[config.mk]
export PLATFORM = asap7
export DESIGN_NAME = chip_idle_ctrl
export DESIGN_NICKNAME = d
export VERILOG_FILES = /design/src/rtl/chip_idle_ctrl.sv
export SDC_FILE = /design/constraint.sdc
export NUM_CORES = 1
export LEC_CHECK = 0
export ABC_AREA = 1
export BUFFER_PORTS_ARGS = -buffer_cell BUFx2_ASAP7_75t_R
export CORE_UTILIZATION = 53
export CORNER = WC
export CTS_BUF_LIST = BUFx4_ASAP7_75t_R BUFx8_ASAP7_75t_R
export CTS_CLUSTER_DIAMETER = 8
export DETAILED_ROUTE_END_ITERATION = 7
export GPL_TIMING_DRIVEN = 0
export PLACE_DENSITY = 0.87
export SLEW_MARGIN = 30
export SYNTH_ARGS = -nofsm -noshare
export SYNTH_HDL_FRONTEND = slang
export SYNTH_SLANG_ARGS = --single-unit
[constraint.sdc]
# times in ps, capacitances in fF
create_clock -name clk -period 479 [get_ports clk]
set_input_delay 47.9 -clock clk [delete_from_list [all_inputs] [get_ports clk]]
set_output_delay 47.9 -clock clk [all_outputs]
set_load 3 [all_outputs]
[src/rtl/chip_idle_ctrl.sv]
// chip_idle_ctrl: qualifies sustained chip idleness, runs a four-phase
// req/ack handshake with the top-level clock-gate cell and pulses per-CPU
// wake lines when the gate is released.
module chip_idle_ctrl #(
    parameter int unsigned N_CPU = 5,
    parameter int unsigned CNT_W = 16
) (
    input  logic             clk,
    input  logic             rst,
    input  logic             chip_is_idle,
    input  logic             idle_en,
    input  logic [CNT_W-1:0] idle_thresh,
    input  logic [N_CPU-1:0] wake_event,
    input  logic             gate_ack,
    output logic             gate_req,
    output logic [N_CPU-1:0] cpu_wake,
    output logic [2:0]       idle_state,
    output logic [CNT_W-1:0] idle_entries
);

    typedef enum logic [2:0] {
        ST_RUN   = 3'd0,
        ST_WAIT  = 3'd1,
        ST_REQ   = 3'd2,
        ST_GATED = 3'd3,
        ST_EXIT  = 3'd4
    } state_t;

    localparam logic [CNT_W-1:0] ENT_MAX = '1;

    state_t             state_q, state_d;
    logic [CNT_W-1:0]   cnt_q, cnt_d;
    logic               abort_q, abort_d;
    logic [N_CPU-1:0]   wake_mask_q, wake_mask_d;
    logic               gate_req_d;
    logic [N_CPU-1:0]   cpu_wake_d;
    logic [CNT_W-1:0]   entries_d;

    logic               wake_any;
    logic               stay;
    logic               abort_now;

    // Idle qualification terms; a !stay cycle in REQ aborts the pending entry.
    assign wake_any  = |wake_event;
    assign stay      = chip_is_idle & idle_en & ~wake_any;
    assign abort_now = abort_q | ~stay;

    // Next-state, counters, wake mask and registered-output next values.
    always_comb begin
        state_d     = state_q;
        cnt_d       = cnt_q;
        abort_d     = abort_q;
        wake_mask_d = wake_mask_q;
        cpu_wake_d  = '0;
        entries_d   = idle_entries;

        case (state_q)
            ST_RUN: begin
                cnt_d       = '0;
                abort_d     = 1'b0;
                wake_mask_d = '0;
                // A stale ack from a previous handshake blocks entry.
                if (stay && !gate_ack) begin
                    state_d = ST_WAIT;
                end
            end

            ST_WAIT: begin
                wake_mask_d = '0;
                if (!stay) begin
                    state_d = ST_RUN;
                    cnt_d   = '0;
                end else if (cnt_q >= idle_thresh) begin
                    state_d = ST_REQ;
                    cnt_d   = '0;
                end else begin
                    cnt_d = cnt_q + CNT_W'(1);
                end
            end

            ST_REQ: begin
                wake_mask_d = wake_mask_q | wake_event;
                abort_d     = abort_now;
                // Request is held until ack regardless of abort.
                if (gate_ack) begin
                    if (abort_now) begin
                        state_d = ST_EXIT;
                    end else begin
                        state_d = ST_GATED;
                        if (idle_entries != ENT_MAX) begin
                            entries_d = idle_entries + CNT_W'(1);
                        end
                    end
                end
            end

            ST_GATED: begin
                wake_mask_d = wake_mask_q | wake_event;
                if (!stay) begin
                    state_d = ST_EXIT;
                end
            end

            ST_EXIT: begin
                wake_mask_d = wake_mask_q | wake_event;
                if (!gate_ack) begin
                    state_d     = ST_RUN;
                    cpu_wake_d  = wake_mask_q | wake_event;
                    wake_mask_d = '0;
                    abort_d     = 1'b0;
                end
            end

            default: begin
                state_d     = ST_RUN;
                cnt_d       = '0;
                abort_d     = 1'b0;
                wake_mask_d = '0;
            end
        endcase

        gate_req_d = (state_d == ST_REQ) || (state_d == ST_GATED);
    end

    // State and output registers.
    always_ff @(posedge clk or posedge rst) begin
        if (rst) begin
            state_q      <= ST_RUN;
            cnt_q        <= '0;
            abort_q      <= 1'b0;
            wake_mask_q  <= '0;
            gate_req     <= 1'b0;
            cpu_wake     <= '0;
            idle_entries <= '0;
        end else begin
            state_q      <= state_d;
            cnt_q        <= cnt_d;
            abort_q      <= abort_d;
            wake_mask_q  <= wake_mask_d;
            gate_req     <= gate_req_d;
            cpu_wake     <= cpu_wake_d;
            idle_entries <= entries_d;
        end
    end

    // Current state is exported directly from the state register.
    assign idle_state = 3'(state_q);

endmodule

==> reports/results.md, run 1 <==
| Step | Metric | Reported |
|---|---|---|
| detailed routing | Number of vias after detailed routing | 2911 |
| layout | Layout filler cell count | 444 |
| yosys | Share of the synthesized area in the top cell type | 0.383 |
| pwr | Share of power burned in the clock network | 0.413 |
| floorplanning | Width of the chip | 11.3 um |
| timing | Relative max-transition margin | 0.582 |
| yosys | Largest cells by area after synthesis | DFFASRHQNx1 (38%), XOR2x2 (7.8%), NAND2x1 (7.5%), NOR2x1 (7.5%), OAI21x1 (5.4%) |
| detailed routing | Remaining number of nets flagged by the antenna check after routing | 0 |
| layout | Most frequent cells in the layout | BUFx2 (70), INVx1 (46), DFFASRHQNx1 (46), TIEHIx1 (46), NAND2x1 (39) |
| floorplanning | Initial standard-cell utilization of the core | 0.537 |
| yosys | Avg Cell Area, Syn | 0.140 um^2 |
| yosys | Sequential area share after synthesis | 0.383 |
| setup path | Crit Path Class | flop to flop |
| layout | Area grow syn2layout | 23.0% |
| grt | M2 GRT Util | 0.142 |
| pwr | Power share of the combinational group | 0.128 |
| setup path | Cell repeated most along the worst path | NOR2x1 |
| detailed routing | Detailed router's first-iteration violation count | 49 |
| grt | Routing layer with the top usage in global route | M3 |
| timing | Setup repair after global routing missed its margin | no |
| cts | CTS sink cnt | 46 |
| grt | Number of global-route vias before repair | 2844 |
| place | Placed Cells | 489 |
| cts | Inserted Clock Buffers | 5 |
| yosys | Post-synthesis cell type with the largest combined area | DFFASRHQNx1 |
| pwr | Switching portion of total power | 0.308 |
| setup path | Critical path data required time | 529 ps |
| timing | Actual slew at the worst max-slew pin | 134 ps |
| detailed routing | Number of iterations in the first detailed-routing pass | 2 |
| yosys | Yosys Warn Count | 1 |
| grt | First-pass GRT wire length | 1.20 mm |
| cts | Clock slew seen by the registers of the worst setup and hold paths | 40 ps |
| pwr | Sequential share of power | 0.459 |
| layout | Nets | 474 |
| place | Final RePlAce weighted congestion | 0.526 |
| floorplanning | Area enclosed by the die boundary | 127 um^2 |
| grt | Fraction of M4 tracks used by global routing | 0.0220 |
| setup path | Data arrival at the endpoint of the critical path | 514 ps |
| floorplanning | Floorplan row count | 34 |
| timing | Largest clock skew in the final design | 5.94 ps |
| timing | Final period demand of the worst path | 464 ps |
| detailed routing | # DRC | 0 |
| yosys | Synth unique cells | 34 |
| place | Port Buf Inserts | 50 |
| setup path | Maximum net fanout on the critical path | 7 |
| cts | Deepest clock path buffer count | 2 |
| grt | Overall overflow remaining after global route | 0 |
| pwr | Static power due to leakage | 652 nW |
| grt | Maximum number of pins on one net before global-route repair | 23 |
| place | Detailed Place HPWL | 568 um |
| setup path | Cells along the critical path | NAND2x1 > OAI21x1 > NOR3x2 > NAND3x1 > NOR2x1 > XOR2x2 > NOR2x1 |
| detailed routing | Final wirelength | 713 um |
| pwr | Net switching component of the power | 0.0000365 W |
| timing | Share of the clock period used by the worst path after layout | 0.969 |
| run status | Status | complete, no violations |
| timing | Setup violation total in the final timing report | 0 |
| detailed routing | M4 WL post-DR | 56 um |
| cts | TritonCTS clock tree | built |
| job | Number of maximum-capacitance constraint violations | 0 |
| setup path | Endpoint class of the critical path | flop |
| cts | Clock insertion delay at the later pin of the skew report | 82 ps |
| timing | Final setup TNS | 0 ps |
| layout | Most common cell after layout, fill and taps aside | BUFx2 |
| pwr | Internal power | 0.0000816 W |
| setup path | Category of the worst setup path launch point | flop |
| layout | Final Instance Count excl. Fillers | 517 |
| pwr | Power per unit of standard cell area | 2120 nW/um^2 |
| timing | Pins over their slew limit | 0 |
| setup path | Slowest stage cell, crit path | DFFASRHQNx1 |
| layout | Ratio of cells with drive above 1 in the final layout | 0.361 |
| cts | H-tree lvl count | 2 |
| detailed routing | Number of vias per cell | 5.63 |
| grt | Total routing usage reported by global routing | 0.0717 |
| floorplanning | Die extent in y | 11.3 um |
| cts | Cell at the root of the clock tree | BUFx4 |
| yosys | Cell area after synthesis | 45.5 um^2 |
| detailed routing | M2 wire length | 244 um |
| layout | Diode count | 0 |
| detailed routing | Per-cell routed wire length | 1.38 um |
| yosys | Gate count of the mapped netlist | 324 |
| timing | Count of endpoints failing hold in the final timing report | 0 |
| setup path | Combined buffer and inverter count along the critical path | 0 |
| pwr | Worst IR drop on VDD | 1220 uV |
| timing | Maximum clock frequency | 2150 MHz |
| grt | M3 layer usage reported by global route | 0.162 |
| setup path | Worst stage delay on the critical path | 120 ps |
| min path | Class of the tightest hold or removal check | input pin to flop |
| detailed routing | Amount of wire on M3 after detailed routing | 383 um |
| yosys | Total of flip-flops plus latches after synthesis | 46 |
| setup path | Worst path top cell family by delay | simple AND/OR/NAND/NOR gates |
| floorplanning | # IOs | 51 |
| floorplanning | Floorplan core area | 84.8 um^2 |
-- cell type report --
class                           instances  area, um^2  area share
Buffer                                  7       0.933      0.0167
Clock buffer                            7       0.714      0.0128
Clock inverter                          1      0.0729     0.00130
Inverter                               57        2.74      0.0490
Multi-Input combinational cell        213        24.4       0.436
Sequential cell                        46        17.4       0.312
Tap cell                               68        1.98      0.0354
Tie cell                               46        2.01      0.0359
Timing Repair Buffer                   72        5.66       0.101
-- logic make-up (layout without fill, tap and decap cells) --
family | after synthesis | in the layout | synth area share
simple gates | 120 | 120 | 0.269
buf+inv | 64 | 144 | 0.0801
compound gates | 57 | 57 | 0.139
flops | 46 | 46 | 0.383
xor+xnor | 33 | 33 | 0.119
fa+ha+maj | 3 | 3 | 0.00865
other cells | 1 | 46 | 0.000962
-- power by group through the flow --
stage	combinational [W]	clock, W	sequential [W]
global placement	0.0000130	0	0.0000565
global route	0.0000161	0.0000520	0.0000545
CTS	0.0000151	0.0000501	0.0000545
finish	0.0000152	0.0000490	0.0000546
detailed placement	0.0000143	0	0.0000564
floorplan	0.00000815	0	0.0000564
-- layer usage --
layer | up-vias | part of all wire
M5 | 0 | 0.039
M3 | 125 | 0.54
M7 | - | 0
M4 | 34 | 0.079
M2 | 1569 | 0.34
M1 | 1183 | -
M6 | 0 | 0
-- metrics by stage --
| stage | setup WS (ps) | util | cell area, um^2 | hold slack (ps) | power (W) |
|---|---|---|---|---|---|
| after floorplan | 32.2 | - | 47.5 | 62.9 | 0.0000646 |
| after global placement | 7.01 | 0.626 | 53.1 | 82.5 | 0.0000695 |
| after detailed placement | 2.79 | 0.633 | 53.6 | 62.5 | 0.0000707 |
| after CTS | 7.08 | 0.649 | 55.0 | 17.0 | 0.000120 |
| after global routing | 2.05 | 0.660 | 56.0 | 16.8 | 0.000123 |
| final | 14.7 | 0.660 | 56.0 | 18.9 | 0.000119 |
-- timing repair --
action	4_1_cts	5_1_grt
resized for setup	0	1
hold endpoints to repair	15	0
setup buffers	1	12
hold buffers	7	0
setup endpoints to repair	7	21
pin swaps	0	1
-- worst register-to-register path: cells and delay by family, from the launching register on --
family          cells  stage delay, ps
flops               1             120
xor+xnor            1              49
compound gates      1              56
simple gates        5             207
-- worst paths after layout --
path | start | endpoint | slack (ps) | depth (start not counted)
max reg2reg | idle_state[0] | cnt_q[14] | 15 | 7
min | gate_ack | gate_req | 19 | 3
min reg2reg | idle_entries[10] | idle_entries[10] | 83 | 1
min in group asynchronous | rst | cnt_q[11] | 24 | 4
max in group asynchronous | rst | wake_mask_q[1] | 384 | 5
max | idle_state[0] | cnt_q[14] | 15 | 7
-- synthesized netlist by cell type, drive strengths merged --
| cell | count |
|---|---|
| OA21 | 12 |
| AND3 | 5 |
| OAI21 | 21 |
| XOR2 | 30 |
| MAJ | 3 |
| OA211 | 1 |
| OR2 | 1 |
| NAND2 | 41 |
| NOR3 | 2 |
| AOI21 | 13 |
| AO21 | 7 |
| AO32 | 1 |
| OR3 | 5 |
| INV | 57 |
| BUF | 7 |
| AND4 | 2 |
| AND2 | 4 |
| NAND3 | 7 |
| DFFASRHQN | 46 |
| AO22 | 1 |
| XNOR2 | 3 |
| OAI22 | 1 |
| NOR2 | 53 |
| TIEHI | 1 |
-- registers in the layout, indices dropped and copies added, names as in the netlist --
| name | count |
|---|---|
| wake_mask_q | 5 |
| cnt_q | 16 |
| idle_entries | 16 |
| cpu_wake | 5 |
| idle_state | 2 |
| abort_q | 1 |
| gate_req | 1 |
No activity file was read; power rests on OpenSTA's default activity.
==> run 2: changes to the inputs <==
CORE_UTILIZATION = 40   (was 53)
PLACE_DENSITY = 0.72   (was 0.87)
==> run 2 against run 1 <==
  * Global-route usage down 1.5 points
  * Via count up 1.3%
  * Final cell count up 1.5%
  * Cell area up 0.23%
  * Sequential power about the same
  * Worst hold slack worse by 18 ps
  * Routed wire length up 1.7%
  * Die area up 26%
  * Critical path type unchanged
  * Critical endpoint is now cnt_q[1]
  * Largest cell class unchanged
==> reports/results.md, run 2 (same netlist as run 1, synthesis figures left out) <==
| Step | Metric | Reported | Change |
|---|---|---|---|
| timing | Min setup slack post-route | 15.7 ps | +1.01 ps |
| timing | Relative max-transition margin | 0.598 | +0.0159 |
| timing | Final setup TNS | 0 ps | unchanged |
| layout | Storage element area | 17.4 um^2 | unchanged |
| timing | Count of endpoints failing hold in the final timing report | 0 | unchanged |
| detailed routing | Amount of wire on M3 after detailed routing | 378 um | -1.3% |
| grt | Total routing usage reported by global routing | 0.0567 | -0.0150 |
| grt | Overall overflow remaining after global route | 0 | unchanged |
| detailed routing | Per-cell routed wire length | 1.38 um | +0.13% |
| layout | Ratio of cells with drive above 1 in the final layout | 0.358 | -0.00286 |
| min path | Class of the tightest hold or removal check | input pin to asynchronous set/reset pin |  |
| grt | Maximum number of pins on one net before global-route repair | 21 | -8.7% |
| pwr | Worst IR drop on VDD | 1350 uV | +11% |
| cts | Deepest clock path buffer count | 2 | unchanged |
| timing | Setup violation total in the final timing report | 0 | unchanged |
| layout | Most frequent cells in the layout | BUFx2 (69), INVx1 (46), DFFASRHQNx1 (46), TIEHIx1 (46), NAND2x1 (39) |  |
| cts | Clock insertion delay at the later pin of the skew report | 82 ps | about the same |
| layout | Most common cell after layout, fill and taps aside | BUFx2 |  |
| cts | Cell at the root of the clock tree | BUFx4 |  |
| setup path | Flop2flop setup slack | 16 ps | about the same |
| setup path | Category of the worst setup path launch point | flop |  |
| layout | Area grow syn2layout | 23.3% |  |
| floorplanning | # IOs | 51 | unchanged |
| timing | Share of the clock period used by the worst path after layout | 0.967 | -0.00210 |
| timing | Largest clock skew in the final design | 6.48 ps | +0.546 ps |
| grt | First-pass GRT wire length | 1.24 mm | +3.3% |
| setup path | Endpoint class of the critical path | flop |  |
| floorplanning | Width of the chip | 12.7 um | +12% |
| timing | Actual slew at the worst max-slew pin | 129 ps | -5.09 ps |
| cts | CTS sink cnt | 46 | unchanged |
| place | Setup slack after placement | 3.31 ps | +0.521 ps |
| layout | Utilization after layout | 0.501 | -0.159 |
| floorplanning | Area enclosed by the die boundary | 160 um^2 | +26% |
| pwr | Static power due to leakage | 647 nW | -0.83% |
| cts | TritonCTS clock tree | built |  |
| floorplanning | Die extent in y | 12.7 um | +12% |
| setup path | Data arrival at the endpoint of the critical path | 518 ps | +4 ps |
| cts | Clock slew seen by the registers of the worst setup and hold paths | 40 ps | about the same |
| detailed routing | Number of vias after detailed routing | 2949 | +1.3% |
| layout | Multi-input gate area in the final layout | 24.4 um^2 | unchanged |
| setup path | Critical path data required time | 534 ps | +5 ps |
| detailed routing | M2 wire length | 264 um | +8.2% |
| setup path | Maximum net fanout on the critical path | 10 | +3 |
| place | Final RePlAce weighted congestion | 0.536 | +2.0% |
| detailed routing | M4 WL post-DR | 54 um | -3.6% |
| layout | Nets | 472 | -0.42% |
| detailed routing | Final wirelength | 725 um | +1.7% |
| cts | Inserted Clock Buffers | 5 | unchanged |
| place | Detailed Place HPWL | 574 um | +1.0% |
| layout | Diode count | 0 | unchanged |
| detailed routing | Detailed router's first-iteration violation count | 53 | +8.2% |
| floorplanning | Floorplan row count | 39 | +15% |
| job | Number of maximum-capacitance constraint violations | 0 | unchanged |
| floorplanning | Floorplan core area | 112 um^2 | +32% |
| timing | Final period demand of the worst path | 463 ps | -1.01 ps |
| detailed routing | Number of vias per cell | 5.62 | -0.24% |
| grt | Number of global-route vias before repair | 2889 | +1.6% |
| run status | Status | complete, no violations |  |
| place | Port Buf Inserts | 50 | unchanged |
| layout | Top Registers | cnt_q: 16 flops, idle_entries: 16 flops |  |
| detailed routing | Remaining number of nets flagged by the antenna check after routing | 0 | unchanged |
| pwr | Total power draw | 0.000121 W | +1.5% |
| timing | Setup repair after global routing missed its margin | yes |  |
| layout | Layout filler cell count | 580 | +31% |
| pwr | Power per unit of standard cell area | 2150 nW/um^2 | +1.3% |
| cts | H-tree lvl count | 2 | unchanged |
| detailed routing | Number of iterations in the first detailed-routing pass | 3 | +1 |
| detailed routing | # DRC | 0 | unchanged |
| timing | Maximum clock frequency | 2160 MHz | +0.22% |
| floorplanning | Initial standard-cell utilization of the core | 0.406 | -0.131 |
| setup path | Crit Path Class | flop to flop |  |
| timing | Pins over their slew limit | 0 | unchanged |
==> run 2: power breakdown <==
part | switching, W | internal (W) | total (W)
registers | 0.0000000678 | 0.0000544 | 0.0000545
clock network | 0.0000275 | 0.0000236 | 0.0000511
logic | 0.00000863 | 0.00000576 | 0.0000149
total | 0.0000362 | 0.0000837 | 0.000121
==> run 2: final timing paths <==
check,start,endpoint,depth (start not counted)
min in group clk,gate_ack,gate_req,3
worst max register to register,cnt_q[7],cnt_q[1],9
worst max-delay path,cnt_q[7],cnt_q[1],9
max in group asynchronous,rst,cnt_q[3],4
worst min-delay path,rst,cnt_q[15],3
worst min register to register,idle_entries[7],idle_entries[7],1
==> run 2: metrics by stage <==
step / cell area, um^2 / instances / hold WS, ps
after floorplan: 47.5 / 369 / 62.9
after global placement: 53.4 / 497 / 82.2
after detailed placement: 53.9 / 499 / 72.4
after CTS: 55.1 / 512 / 0.509
after global routing: 56.1 / 525 / 0.826
final: 56.1 / 525 / 0.660
==> run 2: repair_timing <==
action	in CTS	in global routing
setup buffers	1	11
hold buffers	4	2
endpoints found under the setup margin	3	21
cloned	0	0
gates resized for setup	0	1
hold endpoints to repair	16	3
==> run 2: cell type report <==
type / instances / area share
tie: 46 / 0.0359
buffer: 7 / 0.0166
sequential: 46 / 0.311
clock buffer: 7 / 0.0140
tap: 78 / 0.0405
timing repair buffer: 70 / 0.0969
inverter: 57 / 0.0489
clock inverter: 1 / 0.00104
multi-input combinational: 213 / 0.435
==> run 2: metal layers <==
layer	track usage	vias to the layer above
M4	0.0191	36
M5	0.0144	2
M2	0.118	1607
M1	-	1180
M6	0	0
M7	0	-
M3	0.124	124
==> run 2: worst max-delay path, stage by stage (launching register included) <==
cell and delay (ps):
DFFASRHQNx1 125, XOR2x1 52, NAND2x1 33, NOR2x1 27
AOI21x1 30, NOR2x2 27, NOR2x2 21, AOI21x1 47
BUFx12f 54, NOR2x2 16
